File: src/rtl/mem_arb_pkg.sv
// Shared constants and helpers for the two-master memory arbiter.
// Port IDs index the request/grant vectors of rr_arb2.
package mem_arb_pkg;

   localparam logic PORT_I = 1'b0;
   localparam logic PORT_D = 1'b1;
   localparam int   CNT_W  = 32;

   // Statistics counters stick at all-ones instead of wrapping.
   function automatic logic [CNT_W-1:0] sat_inc(
      input logic [CNT_W-1:0] v
   );
      return (&v) ? v : v + 1'b1;
   endfunction

endpackage

File: src/rtl/rr_arb2.sv
// Two-request round-robin arbiter; last_q remembers the most recent winner.
// A lone requester always wins; on a tie the other master gets its turn.
module rr_arb2
   import mem_arb_pkg::*;
(
   input  logic       clk,
   input  logic       resetb,
   input  logic [1:0] req,
   output logic [1:0] gnt
);

   logic last_q;
   logic last_d;

   always_comb begin
      gnt    = 2'b00;
      last_d = last_q;
      if (req[PORT_I] && (!req[PORT_D] || last_q == PORT_D)) begin
         gnt[PORT_I] = 1'b1;
         last_d      = PORT_I;
      end else if (req[PORT_D]) begin
         gnt[PORT_D] = 1'b1;
         last_d      = PORT_D;
      end
   end

   always_ff @(posedge clk or negedge resetb) begin
      if (!resetb) last_q <= PORT_I;
      else         last_q <= last_d;
   end

endmodule

File: src/rtl/mem_arbiter2.sv
// Merges instruction and data ports onto one single-port memory bus,
// routes one-cycle-late read data back, and keeps stall statistics.
module mem_arbiter2
   import mem_arb_pkg::*;
#(
   parameter int SIZE = 4096
) (
   input  logic             clk,
   input  logic             resetb,
   input  logic             i_req,
   input  logic [29:0]      i_addr,
   output logic             i_gnt,
   output logic             i_rresp,
   output logic [31:0]      i_rdata,
   input  logic             d_req,
   input  logic             d_we,
   input  logic [29:0]      d_addr,
   input  logic [31:0]      d_wdata,
   input  logic [3:0]       d_wstrb,
   output logic             d_gnt,
   output logic             d_rresp,
   output logic [31:0]      d_rdata,
   output logic             m_ready,
   output logic             m_we,
   output logic [29:0]      m_addr,
   output logic [31:0]      m_wdata,
   output logic [3:0]       m_wstrb,
   input  logic             m_rresp,
   input  logic [31:0]      m_rdata,
   output logic [CNT_W-1:0] conflicts,
   output logic [CNT_W-1:0] i_stalls,
   output logic [CNT_W-1:0] d_stalls,
   output logic             err
);

   localparam int ALSB = $clog2(SIZE) - 2;

   logic [1:0] req;
   logic [1:0] gnt;

   logic             rd_pend_q,  rd_pend_d;
   logic             rd_owner_q, rd_owner_d;
   logic             err_q,      err_d;
   logic [CNT_W-1:0] conf_q,     conf_d;
   logic [CNT_W-1:0] istl_q,     istl_d;
   logic [CNT_W-1:0] dstl_q,     dstl_d;

   always_comb begin
      req         = 2'b00;
      req[PORT_I] = i_req;
      req[PORT_D] = d_req;
   end

   rr_arb2 u_arb (
      .clk    (clk),
      .resetb (resetb),
      .req    (req),
      .gnt    (gnt)
   );

   assign i_gnt = gnt[PORT_I];
   assign d_gnt = gnt[PORT_D];

   always_comb begin
      m_ready = 1'b0;
      m_we    = 1'b0;
      m_addr  = '0;
      m_wdata = '0;
      m_wstrb = '0;
      unique case (1'b1)
         d_gnt: begin
            m_ready = 1'b1;
            m_we    = d_we;
            m_addr  = d_addr;
            m_wdata = d_wdata;
            m_wstrb = d_wstrb;
         end
         i_gnt: begin
            m_ready = 1'b1;
            m_addr  = i_addr;
         end
         default: ;
      endcase
   end

   // Any cycle without a read strobe retires the outstanding owner.
   always_comb begin
      rd_pend_d  = 1'b0;
      rd_owner_d = rd_owner_q;
      if (m_ready && !m_we) begin
         rd_pend_d  = 1'b1;
         rd_owner_d = d_gnt ? PORT_D : PORT_I;
      end
   end

   always_comb begin
      err_d  = err_q | (m_ready & (|m_addr[29:ALSB]));
      conf_d = conf_q;
      istl_d = istl_q;
      dstl_d = dstl_q;
      if (i_req && d_req) conf_d = sat_inc(conf_q);
      if (i_req && !i_gnt) istl_d = sat_inc(istl_q);
      if (d_req && !d_gnt) dstl_d = sat_inc(dstl_q);
   end

   always_ff @(posedge clk or negedge resetb) begin
      if (!resetb) begin
         rd_pend_q  <= 1'b0;
         rd_owner_q <= PORT_I;
         err_q      <= 1'b0;
         conf_q     <= '0;
         istl_q     <= '0;
         dstl_q     <= '0;
      end else begin
         rd_pend_q  <= rd_pend_d;
         rd_owner_q <= rd_owner_d;
         err_q      <= err_d;
         conf_q     <= conf_d;
         istl_q     <= istl_d;
         dstl_q     <= dstl_d;
      end
   end

   assign i_rresp   = m_rresp & rd_pend_q & (rd_owner_q == PORT_I);
   assign d_rresp   = m_rresp & rd_pend_q & (rd_owner_q == PORT_D);
   assign i_rdata   = i_rresp ? m_rdata : '0;
   assign d_rdata   = d_rresp ? m_rdata : '0;
   assign conflicts = conf_q;
   assign i_stalls  = istl_q;
   assign d_stalls  = dstl_q;
   assign err       = err_q;

endmodule
File: config.mk
export PLATFORM = ihp-sg13g2
export DESIGN_NAME = mem_arbiter2
export DESIGN_NICKNAME = d
export VERILOG_FILES = /design/src/rtl/mem_arb_pkg.sv /design/src/rtl/rr_arb2.sv /design/src/rtl/mem_arbiter2.sv
export SDC_FILE = /design/constraint.sdc
export NUM_CORES = 1
export LEC_CHECK = 0
export ABC_AREA = 1
export BUFFER_PORTS_ARGS = -buffer_cell sg13g2_buf_2
export CORE_ASPECT_RATIO = 0.5
export CORE_UTILIZATION = 43
export DETAILED_ROUTE_END_ITERATION = 7
export PLACE_DENSITY = 0.75
export SETUP_SLACK_MARGIN = 0.1
export SLEW_MARGIN = 0
export SYNTH_ARGS = -nofsm -noshare
export SYNTH_HDL_FRONTEND = slang
export SYNTH_SLANG_ARGS = --single-unit
File: constraint.sdc
create_clock -name clk -period 3.3 [get_ports clk]
set_input_delay 0.165 -clock clk [delete_from_list [all_inputs] [get_ports clk]]
set_output_delay 0.165 -clock clk [all_outputs]
set_load 0.02 [all_outputs]
* Yosys cells after proc, flatten, opt, wreduce, memory -nomap -nowiden
Index checks and enable logic that the tools add are counted.
Word-level totals: bits in registers 100, bits of input ports 134, output and inout bits 233, word-level logic and storage cells 52
Operators by class: add/sub/neg operators 3, mux-type cells 14, bitwise gates (word level) 9, reductions and logical operators 19
Operators with widths (number):
- 32-bit by 1-bit adder with 32-bit output, second input constant | 3
- 32-bit 2-to-1 mux | 3
- 32-bit AND reduction | 3
- 30-bit case mux with 2 select lines | 1
- 20-bit OR reduction | 1
- 1-bit 2-to-1 mux | 9
- 2-bit AND reduction | 3
- 1-bit logical AND | 5
- 1-bit bitwise AND | 4
- 1-bit logical NOT | 4
- 4-bit 2-to-1 mux | 1
- 1-bit NOT | 4
- 2-bit nonzero test | 1
- 2-bit OR reduction | 1
- 1-bit logical OR | 1
- 1-bit OR | 1

* Depth between registers and ports, before layout
Gate-level depths: netlist of run 1.
depth after elaboration 8, mapped depth 22, gate-level depth less buffers 21

* Modules after synthesis
From an unflattened synthesis of run 1, not the netlist that was laid out.
Second synthesis, totals: cell total of the unflattened synthesis 876, area, all modules 11369.0 um^2
By module, submodules not included:
- mem_arbiter2 | times used 1, cells each 868, area each 11267.4 um^2, seq. area each 4849.9 um^2
- rr_arb2 | times used 1, cells each 8, area each 101.6 um^2, seq. area each 49.0 um^2

* Worst setup path after synthesis of run 1
Ideal clock, no wire load.
path type reg-to-reg, start register istl_q[0] (netlist: i_stalls[0]), end register istl_q[0] (netlist: i_stalls[0]), setup time 117 ps, arrival 2321 ps, required time 3183 ps, slack 862 ps, stages on the path, launching flop included 23, buffers on the path 2, clock period less this slack 2438 ps, cells stage by stage dfrbpq_1 > nand3_1 > nor2b_2 > nand2_2 > nor2b_2 > nand2_2 > nor2b_2 > nand2_2 > nor2_2 > nand4_1 > nor2b_2 > nand2_2 > nor2b_2 > nand2_2 > nor3_2 > nand4_1 > nor3_2 > nand3_1 > buf_2 > nand2_2 > buf_8 > nand2_1 > nand2_1
On the way: word-level cells in the longest chain between the ends 3, elaborated cells on any way between the ends 4, classes of those cells 1 x add/sub; 1 x bitwise; 2 x reduce/logical
Ends and longest elaborated chain:
- start, declared | line mem_arbiter2.sv:45 | logic [CNT_W-1:0] istl_q, istl_d;
- start signal, assigned | line mem_arbiter2.sv:119 | istl_q <= istl_d;
- parallel branches: the longest is 3 deep, another holds 32-bit by 1-bit adder with 32-bit output
Several ways; the timed one is not identified. A chain may end at the register's enable or synchronous reset.

* Worst setup path after layout of run 1
start register conf_q[1] (netlist: conflicts[1]), end register conf_q[26] (netlist: conflicts[26])
On the way: word-level cells in the longest chain between the ends 3, elaborated cells on any way between the ends 4, classes of those cells 1 x add/sub; 1 x bitwise; 2 x reduce/logical
Ends and longest elaborated chain:
- start, declared | line mem_arbiter2.sv:44 | logic [CNT_W-1:0] conf_q, conf_d;
- start signal, assigned | line mem_arbiter2.sv:118 | conf_q <= conf_d;
- parallel branches: the longest is 3 deep, another holds 32-bit by 1-bit adder with 32-bit output
Several ways; the timed one is not identified.

==> results of run 1 <==
==> power breakdown <==
part / total (mW) / switching (mW) / internal, mW
sequential: 1.95 / 0.109 / 1.84
combinational: 0.753 / 0.452 / 0.301
clock: 1.11 / 0.369 / 0.737
==> kinds of logic (layout without fill, tap and decap cells) <==
kind of cell,Yosys count,after routing,share of synthesized area
buf+inv,211,646,0.120
flops,100,100,0.422
simple gates,420,420,0.296
compound gates,85,85,0.0671
xor+xnor,75,75,0.0938
==> layout make-up <==
class                      count  area [µm²]
fill                        1426       10400
sequential                   100        4900
clock buffer                  17         749
clock inverter                12        65.3
multi-input combinational    580        5310
inverter                     174         947
timing repair buffer         443        3880
==> path summary, 6_finish.rpt <==
check	startpoint	end	slack, ps
setup / recovery	conflicts[1]	conflicts[26]	360
hold / removal	resetb	conflicts[5]	110
setup reg to reg	conflicts[1]	conflicts[26]	360
hold reg to reg	d_stalls[5]	d_stalls[5]	290
max in group asynchronous	resetb	i_stalls[1]	2230
min in group clk	d_req	u_arb.last_q	120
==> metal layers <==
metal | routed length [µm] | GRT usage
Metal5 | 0 | 0
Metal2 | 18000 | 0.273
Metal4 | 1460 | 0.00339
Metal3 | 11900 | 0.136
==> cells in the mapped netlist (7+ instances only) <==
master	n	area share
sg13g2_nand4_1	13	0.012
sg13g2_nand2_1	206	0.13
sg13g2_dfrbpq_1	100	0.42
sg13g2_a21oi_1	12	0.0094
sg13g2_nor2b_2	7	0.0077
sg13g2_xor2_1	11	0.014
sg13g2_o21ai_1	70	0.055
sg13g2_buf_1	20	0.013
sg13g2_nor2_1	96	0.060
sg13g2_nand2_2	9	0.0084
sg13g2_buf_8	10	0.020
sg13g2_nor3_2	10	0.014
sg13g2_xnor2_1	64	0.080
sg13g2_inv_1	174	0.082
sg13g2_nand3_1	46	0.036
sg13g2_nor3_1	8	0.0063
==> timing repair <==
| action | 4_1_cts | 5_1_grt |
|---|---|---|
| setup buffers | 0 | 10 |
| hold buffers | 0 | 0 |
| setup endpoints to repair | 0 | 44 |
==> state kept, by name, indices dropped and copies added, names as in the netlist <==
signal        count
conflicts        32
rd_owner_q        1
u_arb.last_q      1
rd_pend_q         1
i_stalls         32
err               1
d_stalls         32
==> results_tabular.tex, run 1 <==
\begin{tabular}{lr}
\hline
Metric & Value \\
\hline
\multicolumn{2}{l}{\textbf{Run status}} \\
\quad Run status & complete, but fails checks \\
\quad Failing checks & max-fanout violations \\
\multicolumn{2}{l}{\textbf{Worst setup path}} \\
\quad Critical Path Max Stage Delay & 230 ps \\
\quad Crit. path cell count & 18 \\
\quad Number of buffers and inverters on the critical path & 4 \\
\quad Data arrival time at the worst-slack endpoint & 3100 ps \\
\quad Element type at the critical path end & flop \\
\quad Critical Setup Path Class & reg -> reg \\
\quad Critical Path Fanout Max & 8 \\
\quad Cells along the critical path & nand2\_2, nor3\_2, nand4\_1, buf\_2, nor3\_2, nand4\_1, buf\_2, nor3\_2, nand4\_1, nor3\_2, nand3\_1, nor3\_2, nand3\_1, nor2b\_2, nor2b\_2, buf\_1, buf\_1, o21ai\_1 \\
\quad Cell repeated most along the worst path & sg13g2\_nor3\_2 \\
\quad Reg2Reg Depth & 18 \\
\quad Startpoint Class & flop \\
\quad Cell with the largest stage delay on the worst path & sg13g2\_dfrbpq\_1 \\
\quad Kind of cell adding the most delay to the critical path & simple AND/OR/NAND/NOR gates \\
\quad Required time at the endpoint of the critical path & 3460 ps \\
\multicolumn{2}{l}{\textbf{Power}} \\
\quad Leakage power of the design & 757 nW \\
\quad Max VDD drop & 8.08 mV \\
\quad Power density over cell area & 240 nW/µm² \\
\quad Total power & 3.81 mW \\
\multicolumn{2}{l}{\textbf{Placement}} \\
\quad Worst slack at placement & 316 ps \\
\quad Instance area at placement & 15000 µm² \\
\quad Placer congestion estimate & 0.627 \\
\quad IO buf count & 366 \\
\quad Post-Place Cells & 1287 \\
\quad DP Wirelength & 26500 µm \\
\multicolumn{2}{l}{\textbf{Die}} \\
\quad Core Region & 26300 µm² \\
\quad Height of the die & 151 µm \\
\quad Number of tap instances & 0 \\
\quad Effective utilization at floorplan & 0.441 \\
\quad Die Area & 40400 µm² \\
\quad Number of standard-cell rows in the floorplan & 30 \\
\quad IO Pins & 367 \\
\quad Horizontal extent of the die & 267 µm \\
\multicolumn{2}{l}{\textbf{Detailed routing}} \\
\quad Iter 0 DRT Violations & 404 \\
\quad Routed wirelength normalized by instance count & 23.7 µm \\
\quad Number of vias after detailed routing & 6946 \\
\quad Total wire length & 31400 µm \\
\quad Number of detailed-route iterations in the first pass & 4 \\
\quad Per-cell via count in the routed design & 5.24 \\
\quad ANT nets after route & 0 \\
\quad DRC & 0 \\
\multicolumn{2}{l}{\textbf{Cells and area}} \\
\quad Finished Core Util & 0.603 \\
\quad Antenna diode instance count & 0 \\
\quad Area added between synthesis and finish & 36.6\% \\
\quad Number of cells in the finished layout apart from fillers & 1326 \\
\quad Final non-filler cell area & 15900 µm² \\
\quad Top library cells by usage in the layout, fill and taps aside & sg13g2\_buf\_2, sg13g2\_nand2\_1, sg13g2\_inv\_1 \\
\quad Layout cell share with drive strength beyond 1 & 0.313 \\
\quad Most common cell after layout, fill and taps aside & sg13g2\_buf\_2 \\
\quad Nets & 1450 \\
\multicolumn{2}{l}{\textbf{Clocking}} \\
\quad Htree depth & 4 \\
\quad TritonCTS clock tree & done \\
\quad TritonCTS buffer count & 17 \\
\quad Reg clk slew, reported paths & 30 ps \\
\quad Clock tree sinks & 100 \\
\quad Post-cts gate resize count & 0 \\
\quad Clock buffer depth & 2 \\
\quad Clock latency of the later-clocked register in the worst-skew pair & 300 ps \\
\quad Root buf cell & sg13g2\_buf\_8 \\
\multicolumn{2}{l}{\textbf{Timing}} \\
\quad Total count of hold-check failures in the final report & 0 \\
\quad Tmin final & 2940 ps \\
\quad RSZ-0062 raised after global routing & false \\
\quad Worst slew margin relative to its limit & 0.872 \\
\quad Final number of max-transition violations & 0 \\
\quad Fmax achieved & 0.340 GHz \\
\quad Crit share post-route & 0.891 \\
\quad Setup violation total in the final timing report & 0 \\
\quad Final hold slack & 107 ps \\
\quad Pins over their fanout limit & 1 \\
\quad Setup TNS Final & 0 ps \\
\quad Worst clock skew on the final layout & 8.48 ps \\
\quad Least-Margin Pin Slew & 321 ps \\
\quad Fin worst setup slack & 361 ps \\
\multicolumn{2}{l}{\textbf{Logic synthesis}} \\
\quad Yosys warnings & 1 \\
\quad Gate count after technology mapping & 891 \\
\quad Number of different library cells in the post-synthesis netlist & 27 \\
\quad Dominant synthesized flop cell & sg13g2\_dfrbpq\_1 \\
\quad Avg Inst Size Synth & 13.0 µm² \\
\quad Fraction of the yosys area taken by sequential cells & 0.422 \\
\quad Post-Syn Area & 11600 µm² \\
\quad Number of synthesized register bits & 100 \\
\quad Syn Nets & 1025 \\
\multicolumn{2}{l}{\textbf{Global routing}} \\
\quad GRT Total Usage & 0.0980 \\
\quad Gr ovfl total & 0 \\
\quad Largest net degree at the start of global routing & 17 \\
\quad Via count of the first global-routing pass & 6781 \\
\quad Initial antenna violation count & 0 \\
\quad First-pass GRT wire length & 46400 µm \\
\multicolumn{2}{l}{\textbf{Job}} \\
\quad Number of max-capacitance violations reported & 0 \\
\multicolumn{2}{l}{\textbf{Worst hold path}} \\
\quad Worst hold path class & in -> async \\
\hline
\end{tabular}
(Power assumes the default switching activity.)
==> inputs of run 2 (changes only) <==
Settings changed: GPL_ROUTABILITY_DRIVEN set to 0, REMOVE_ABC_BUFFERS set to 1.
==> run 2 against run 1 <==
Net effect:
- the run still ends with max-fanout violations unresolved
- clock-buffer cell count unchanged
- utilization decreased by 0.18 points
- critical path type unchanged
- largest power group unchanged
- sequential share of layout area increased by 0.092 points
- first-iteration DRC count decreased by 11%
==> results_tabular.tex, run 2 (synthesized netlist as in run 1, its figures left out) <==
\begin{tabular}{lr}
\hline
Metric & Value \\
\hline
\multicolumn{2}{l}{\textbf{Cells and area}} \\
\quad Most common cell after layout, fill and taps aside & sg13g2\_buf\_2 \\
\quad Final non-filler cell area & 15800 µm² (-0.30\%) \\
\quad Nets & 1443 (-0.48\%) \\
\quad Finished Core Util & 0.601 (-0.00179) \\
\quad Top library cells by usage in the layout, fill and taps aside & sg13g2\_buf\_2, sg13g2\_nand2\_1, sg13g2\_inv\_1 \\
\quad Layout cell share with drive strength beyond 1 & 0.314 (+0.000903) \\
\quad Antenna diode instance count & 0 (unchanged) \\
\quad Area added between synthesis and finish & 36.2\% \\
\multicolumn{2}{l}{\textbf{Clocking}} \\
\quad Total setup buffers inserted after CTS & 0 (unchanged) \\
\quad Hold buffer count at CTS & 0 (unchanged) \\
\quad Clock tree sinks & 100 (unchanged) \\
\quad Post-cts gate resize count & 0 (unchanged) \\
\quad TritonCTS clock tree & done \\
\quad Htree depth & 4 (unchanged) \\
\quad TritonCTS buffer count & 17 (unchanged) \\
\quad Clock buffer depth & 2 (unchanged) \\
\quad Clock latency of the later-clocked register in the worst-skew pair & 300 ps (about the same) \\
\quad Reg clk slew, reported paths & 30 ps (about the same) \\
\quad Root buf cell & sg13g2\_buf\_8 \\
\multicolumn{2}{l}{\textbf{Power}} \\
\quad Max VDD drop & 4.87 mV (-40\%) \\
\quad Register share of total power & 0.514 (+0.002) \\
\quad Sw power & 0.916 mW (-1.5\%) \\
\quad Comb power frac & 0.197 (about the same) \\
\quad Share of total power in the clock network & 0.289 (-0.002) \\
\quad Power density over cell area & 240 nW/µm² (about the same) \\
\quad Total power & 3.79 mW (-0.37\%) \\
\quad Pint & 2.88 mW (unchanged) \\
\quad Switching power as a share of total power & 0.242 (-0.00278) \\
\quad Leakage power of the design & 761 nW (+0.49\%) \\
\multicolumn{2}{l}{\textbf{Placement}} \\
\quad DP Wirelength & 26700 µm (+1.1\%) \\
\quad Instance area at placement & 15000 µm² (+0.11\%) \\
\quad IO buf count & 366 (unchanged) \\
\multicolumn{2}{l}{\textbf{Worst setup path}} \\
\quad Critical Path Fanout Max & 8 (unchanged) \\
\quad Critical Setup Path Class & reg -> reg \\
\quad Startpoint Class & flop \\
\quad Cell with the largest stage delay on the worst path & sg13g2\_dfrbpq\_1 \\
\quad Cells along the critical path & nand3\_1, nor2b\_2, nand2\_2, nor2b\_2, nand2\_2, nor2b\_2, nand2\_2, nor2\_2, nand4\_1, nor2b\_2, nand2\_2, nor2b\_2, nand2\_2, nor3\_2, nand4\_1, buf\_4, nor3\_2, nand3\_1, buf\_1, buf\_1, nand3\_1, nand2\_1 \\
\quad Data arrival time at the worst-slack endpoint & 3020 ps (-80 ps) \\
\quad Element type at the critical path end & flop \\
\quad Required time at the endpoint of the critical path & 3470 ps (about the same) \\
\quad Critical Path Max Stage Delay & 230 ps (about the same) \\
\multicolumn{2}{l}{\textbf{Die}} \\
\quad Number of tap instances & 0 (unchanged) \\
\quad Horizontal extent of the die & 267 µm (unchanged) \\
\quad Die Area & 40400 µm² (unchanged) \\
\quad Number of standard-cell rows in the floorplan & 30 (unchanged) \\
\quad Core Region & 26300 µm² (unchanged) \\
\quad Effective utilization at floorplan & 0.441 (unchanged) \\
\quad Height of the die & 151 µm (unchanged) \\
\quad IO Pins & 367 (unchanged) \\
\multicolumn{2}{l}{\textbf{Global routing}} \\
\quad Largest net degree at the start of global routing & 17 (unchanged) \\
\quad Metal3 layer usage reported by global route & 0.141 (+0.00574) \\
\quad Top Usage Layer GRT & Metal2 \\
\quad GRT Total Usage & 0.0982 (+0.000216) \\
\quad Metal2 global-route usage & 0.268 (-0.00429) \\
\quad Gr ovfl total & 0 (unchanged) \\
\quad Initial antenna violation count & 0 (unchanged) \\
\quad Global routing Metal4 resource utilization & 0.000904 (-0.00248) \\
\quad Via count of the first global-routing pass & 6692 (-1.3\%) \\
\quad First-pass GRT wire length & 46600 µm (+0.59\%) \\
\multicolumn{2}{l}{\textbf{Run status}} \\
\quad Failing checks & max-fanout violations \\
\quad Run status & complete, but fails checks \\
\multicolumn{2}{l}{\textbf{Timing}} \\
\quad Total count of hold-check failures in the final report & 0 (unchanged) \\
\quad Least-Margin Pin Slew & 331 ps (+10.6 ps) \\
\quad Final number of max-transition violations & 0 (unchanged) \\
\quad Worst clock skew on the final layout & 8.50 ps (+0.0242 ps) \\
\quad Pins over their fanout limit & 1 (unchanged) \\
\quad Worst slew margin relative to its limit & 0.868 (-0.00423) \\
\quad Setup violation total in the final timing report & 0 (unchanged) \\
\quad Fmax achieved & 0.351 GHz (+3.3\%) \\
\quad RSZ-0062 raised after global routing & false \\
\quad Setup TNS Final & 0 ps (unchanged) \\
\quad Crit share post-route & 0.862 (-0.0282) \\
\quad Tmin final & 2850 ps (-93.1 ps) \\
\multicolumn{2}{l}{\textbf{Detailed routing}} \\
\quad Number of vias after detailed routing & 6812 (-1.9\%) \\
\quad Per-cell via count in the routed design & 5.16 (-1.4\%) \\
\quad Total wire length & 31400 µm (about the same) \\
\quad Total routed wire length on the Metal2 layer & 18200 µm (+1.0\%) \\
\quad Routed wirelength normalized by instance count & 23.8 µm (+0.53\%) \\
\quad Number of detailed-route iterations in the first pass & 4 (unchanged) \\
\quad Metal4 Routed Length & 981 µm (-33\%) \\
\quad DRC & 0 (unchanged) \\
\quad Total Metal3 wirelength after detailed routing & 12200 µm (+2.5\%) \\
\quad ANT nets after route & 0 (unchanged) \\
\quad Iter 0 DRT Violations & 361 (-11\%) \\
\multicolumn{2}{l}{\textbf{Job}} \\
\quad Number of max-capacitance violations reported & 0 (unchanged) \\
\multicolumn{2}{l}{\textbf{Worst hold path}} \\
\quad Worst hold path class & in -> reg \\
\hline
\end{tabular}
## run 2: power groups by stage
stage / registers, mW / clock network, mW / logic [mW]
after floorplan: 2.03 / 0 / 0.321
after global placement: 1.96 / 0 / 0.739
after detailed placement: 1.96 / 0 / 0.751
after CTS: 1.95 / 1.11 / 0.754
after global routing: 1.97 / 1.16 / 0.814
final: 1.95 / 1.10 / 0.749
## run 2: area by class of cell
cell class | instances | area [µm²]
Fill cell | 1431 | 10500
Multi-Input combinational cell | 580 | 5310
Sequential cell | 100 | 4900
Timing Repair Buffer | 436 | 3840
Inverter | 174 | 947
Clock buffer | 17 | 749
Clock inverter | 12 | 65.3
## run 2: metal layers
| metal | part of all wire | up-vias |
|---|---|---|
| Metal1 | - | 3627 |
| Metal2 | 0.58 | 3033 |
| Metal3 | 0.39 | 152 |
| Metal4 | 0.031 | 0 |
| Metal5 | 0 | - |
## run 2: worst paths after layout
check	startpoint	to	slack (ps)	cells past startpoint
setup / recovery	i_stalls[0]	i_stalls[10]	450	22
hold / removal	d_req	u_arb.last_q	90	3
setup reg to reg	i_stalls[0]	i_stalls[10]	450	22
hold reg to reg	d_stalls[30]	d_stalls[30]	290	1
max in group asynchronous	resetb	i_stalls[28]	2350	4
min in group asynchronous	resetb	conflicts[1]	120	1
## run 2: per-stage QoR
stage	cells	hold slack, ps	setup WS, ps
6_report	1319	94.7	454
5_1_grt	1319	87.5	160
4_1_cts	1318	79.2	396
3_5_place_dp	1289	284	436
3_3_place_gp	1289	285	494
2_1_floorplan	854	262	62.4
## run 2: critical path: cells and delay by family (launching register included)
family	cells	cell delay, ps
and+or+nand+nor	19	2030
buffers and inverters	3	460
DFF	1	230
==> inputs of run 3 (changes only) <==
Settings changed: ABC_AREA 1 to unset, PLACE_DENSITY 0.75 to 0.76.
==> run 3 against run 2 <==
Net effect:
- the flow still finishes with violations (max-fanout violations)
- non-clock buffer count is 22 lower
- first-iteration DRC count is 31% higher
- sequential power is 4% lower
- power is 7.5% lower
- clock skew is 2.9 ps higher
- sequential share of layout area is 1.4 points higher
- clock-buffer cell count stayed put
- hold slack worse by 35 ps
- routed wire length is 7.1% higher
- synthesized area is 4.9% lower
- register-to-register slack better by 1200 ps
- cell count is 15% lower
- critical path type is now reg -> out
==> results_tabular.tex, run 3 <==
\begin{tabular}{lr}
\hline
Metric & Value \\
\hline
\multicolumn{2}{l}{\textbf{Global routing}} \\
\quad Initial antenna violation count & 0 (unchanged) \\
\quad GRT Total Usage & 0.110 (+0.0120) \\
\quad Via count of the first global-routing pass & 6388 (-4.5\%) \\
\quad First-pass GRT wire length & 49100 µm (+5.3\%) \\
\quad Gr ovfl total & 0 (unchanged) \\
\quad Largest net degree at the start of global routing & 17 (unchanged) \\
\multicolumn{2}{l}{\textbf{Timing}} \\
\quad Worst slew margin relative to its limit & 0.808 (-0.0598) \\
\quad Setup violation total in the final timing report & 0 (unchanged) \\
\quad Total count of hold-check failures in the final report & 0 (unchanged) \\
\quad Tmin final & 1930 ps (-919 ps) \\
\quad Crit share post-route & 0.584 (-0.279) \\
\quad Worst clock skew on the final layout & 11.4 ps (+2.88 ps) \\
\quad RSZ-0062 raised after global routing & false \\
\quad Final number of max-transition violations & 0 (unchanged) \\
\quad Final hold slack & 59.6 ps (-35.1 ps) \\
\quad Setup TNS Final & 0 ps (unchanged) \\
\quad Fmax achieved & 0.519 GHz (+48\%) \\
\quad Least-Margin Pin Slew & 481 ps (+150 ps) \\
\quad Fin worst setup slack & 1370 ps (+919 ps) \\
\quad Pins over their fanout limit & 1 (unchanged) \\
\multicolumn{2}{l}{\textbf{Clocking}} \\
\quad Root buf cell & sg13g2\_buf\_8 \\
\quad Htree depth & 4 (unchanged) \\
\quad Post-cts gate resize count & 0 (unchanged) \\
\quad Clock buffer depth & 2 (unchanged) \\
\quad TritonCTS clock tree & done \\
\quad Hold buffer count at CTS & 0 (unchanged) \\
\quad Total setup buffers inserted after CTS & 0 (unchanged) \\
\quad Clock latency of the later-clocked register in the worst-skew pair & 300 ps (about the same) \\
\quad Reg clk slew, reported paths & 30 ps (about the same) \\
\quad TritonCTS buffer count & 17 (unchanged) \\
\quad Clock tree sinks & 100 (unchanged) \\
\multicolumn{2}{l}{\textbf{Detailed routing}} \\
\quad Total wire length & 33700 µm (+7.1\%) \\
\quad Metal4 Routed Length & 1910 µm (+94\%) \\
\quad DRC & 0 (unchanged) \\
\quad Iter 0 DRT Violations & 472 (+31\%) \\
\quad ANT nets after route & 0 (unchanged) \\
\quad Routed wirelength normalized by instance count & 30.1 µm (+26\%) \\
\quad Total routed wire length on the Metal2 layer & 18300 µm (+0.43\%) \\
\quad Number of detailed-route iterations in the first pass & 4 (unchanged) \\
\quad Number of vias after detailed routing & 6707 (-1.5\%) \\
\quad Per-cell via count in the routed design & 6.00 (+16\%) \\
\quad Total Metal3 wirelength after detailed routing & 13500 µm (+9.9\%) \\
\multicolumn{2}{l}{\textbf{Die}} \\
\quad Effective utilization at floorplan & 0.445 (+0.00378) \\
\quad Number of standard-cell rows in the floorplan & 29 (-3.3\%) \\
\quad Die Area & 38800 µm² (-4.0\%) \\
\quad Core Region & 24800 µm² (-5.7\%) \\
\quad Horizontal extent of the die & 261 µm (-2.2\%) \\
\quad Height of the die & 148 µm (-1.9\%) \\
\quad IO Pins & 367 (unchanged) \\
\quad Number of tap instances & 0 (unchanged) \\
\multicolumn{2}{l}{\textbf{Logic synthesis}} \\
\quad Post-Syn Area & 11000 µm² (-4.9\%) \\
\quad Dominant synthesized flop cell & sg13g2\_dfrbpq\_1 \\
\quad Portion of synthesized cell area occupied by the leading cell type & 0.444 (+0.0219) \\
\quad Commonest cells post-synth & sg13g2\_and2\_1, sg13g2\_dfrbpq\_1, sg13g2\_nand3\_1 \\
\quad Gate count after technology mapping & 718 (-19\%) \\
\quad Leading cell type by number of instances after synthesis & sg13g2\_and2\_1 \\
\quad Fraction of the yosys area taken by sequential cells & 0.444 (+0.0219) \\
\quad Most area-hungry cell type in the Yosys netlist & sg13g2\_dfrbpq\_1 \\
\quad Number of synthesized register bits & 100 (unchanged) \\
\quad Number of different library cells in the post-synthesis netlist & 33 (+22\%) \\
\quad Yosys warnings & 1 (unchanged) \\
\quad Synth top area cells & sg13g2\_dfrbpq\_1, sg13g2\_and2\_1, sg13g2\_xnor2\_1 \\
\quad Avg Inst Size Synth & 15.4 µm² (+18\%) \\
\multicolumn{2}{l}{\textbf{Cells and area}} \\
\quad Area used by multi-input combinational logic & 5480 µm² (+3.3\%) \\
\quad Finished Core Util & 0.611 (+0.00956) \\
\quad \# fillers & 1313 (-8.2\%) \\
\quad Area added between synthesis and finish & 37.2\% \\
\quad Top library cells by usage in the layout, fill and taps aside & sg13g2\_buf\_2, sg13g2\_and2\_1, sg13g2\_dfrbpq\_1 \\
\quad Antenna diode instance count & 0 (unchanged) \\
\quad Seq. cell area & 4900 µm² (unchanged) \\
\quad Layout cell share with drive strength beyond 1 & 0.352 (+0.0376) \\
\quad Most common cell after layout, fill and taps aside & sg13g2\_buf\_2 \\
\quad Nets & 1242 (-14\%) \\
\multicolumn{2}{l}{\textbf{Power}} \\
\quad Leakage power of the design & 708 nW (-7.0\%) \\
\quad Sw power & 0.777 mW (-15\%) \\
\quad Register share of total power & 0.533 (+0.019) \\
\quad Max VDD drop & 3.08 mV (-37\%) \\
\quad Share of total power in the clock network & 0.316 (+0.027) \\
\quad Power density over cell area & 232 nW/µm² (-3.4\%) \\
\quad Comb power frac & 0.151 (-0.046) \\
\quad Switching power as a share of total power & 0.221 (-0.0201) \\
\quad Pint & 2.73 mW (-5.1\%) \\
\multicolumn{2}{l}{\textbf{Run status}} \\
\quad Run status & complete, but fails checks \\
\quad Failing checks & max-fanout violations \\
\multicolumn{2}{l}{\textbf{Worst setup path}} \\
\quad Worst reg2reg path startpoint & conflicts[17] \\
\quad Data arrival time at the worst-slack endpoint & 1760 ps (-1260 ps) \\
\quad Required time at the endpoint of the critical path & 3130 ps (-340 ps) \\
\quad Capture point of the worst reg-to-reg path & conflicts[6] \\
\quad Source of the critical timing path & u\_arb.last\_q \\
\quad Element type at the critical path end & primary output \\
\quad Worst reg-to-reg setup slack & 1630 ps (+1180 ps) \\
\quad Startpoint Class & flop \\
\quad Critical Path Fanout Max & 8 (unchanged) \\
\quad Reg2Reg Depth & 5 (-77\%) \\
\quad Critical Setup Path Class & reg -> out \\
\multicolumn{2}{l}{\textbf{Placement}} \\
\quad DP Wirelength & 28700 µm (+7.2\%) \\
\quad Worst slack at placement & 1590 ps (+1160 ps) \\
\quad IO buf count & 366 (unchanged) \\
\multicolumn{2}{l}{\textbf{Job}} \\
\quad Number of max-capacitance violations reported & 0 (unchanged) \\
\multicolumn{2}{l}{\textbf{Worst hold path}} \\
\quad Worst hold path class & in -> async \\
\hline
\end{tabular}
[run 3: metal layers]
| metal | vias to the layer above | share of wire | global-route usage |
|---|---|---|---|
| Metal2 | 3143 | 0.54 | 0.298 |
| Metal1 | 3326 | - | - |
| Metal3 | 233 | 0.40 | 0.156 |
| Metal4 | 5 | 0.057 | 0.00529 |
| Metal5 | - | 0.00080 | 0 |
[run 3: layout make-up]
class / instances / area share
multi-input cells: 525 / 0.362
flip-flops and latches: 100 / 0.324
repair buffers: 414 / 0.242
clock buffers: 17 / 0.0495
inverters: 50 / 0.0180
clock inverters: 12 / 0.00432
[run 3: worst max path at each step]
stage	endpoint	slack, ps
global route	m_addr[5]	1200
floorplan	err	1130
finish	m_addr[5]	1370
CTS	m_addr[5]	1350
detailed placement	i_stalls[22]	1590
global placement	i_stalls[22]	1650
[run 3: through the flow]
step	power (mW)	cells	instance area (µm²)
floorplan	2.11	675	10700
global placement	2.40	1089	14300
detailed placement	2.42	1089	14300
CTS	3.53	1118	15100
global route	3.63	1118	15100
finish	3.51	1118	15100
[run 3: worst max-delay path: stages (launching register included)]
cell and delay (ps):
sg13g2_dfrbpq_1 210, sg13g2_nand2b_1 130, sg13g2_nand2_1 70, sg13g2_buf_1 150, sg13g2_buf_1 180, sg13g2_buf_1 190
sg13g2_buf_1 200, sg13g2_nand3_1 130, sg13g2_o21ai_1 70, sg13g2_buf_2 140
[run 3: power by group through the flow]
stage	logic, mW	registers, mW	clock network [mW]
floorplan	0.195	1.91	0
global placement	0.523	1.88	0
detailed placement	0.534	1.88	0
CTS	0.536	1.87	1.13
global route	0.572	1.88	1.18
finish	0.531	1.87	1.11
[run 3: cell families after synthesis]
| family | synth area share |
|---|---|
| simple gates | 0.345 |
| buf+inv | 0.0591 |
| mux | 0.0148 |
| compound gates | 0.0558 |
| flops | 0.444 |
| xor+xnor | 0.0816 |
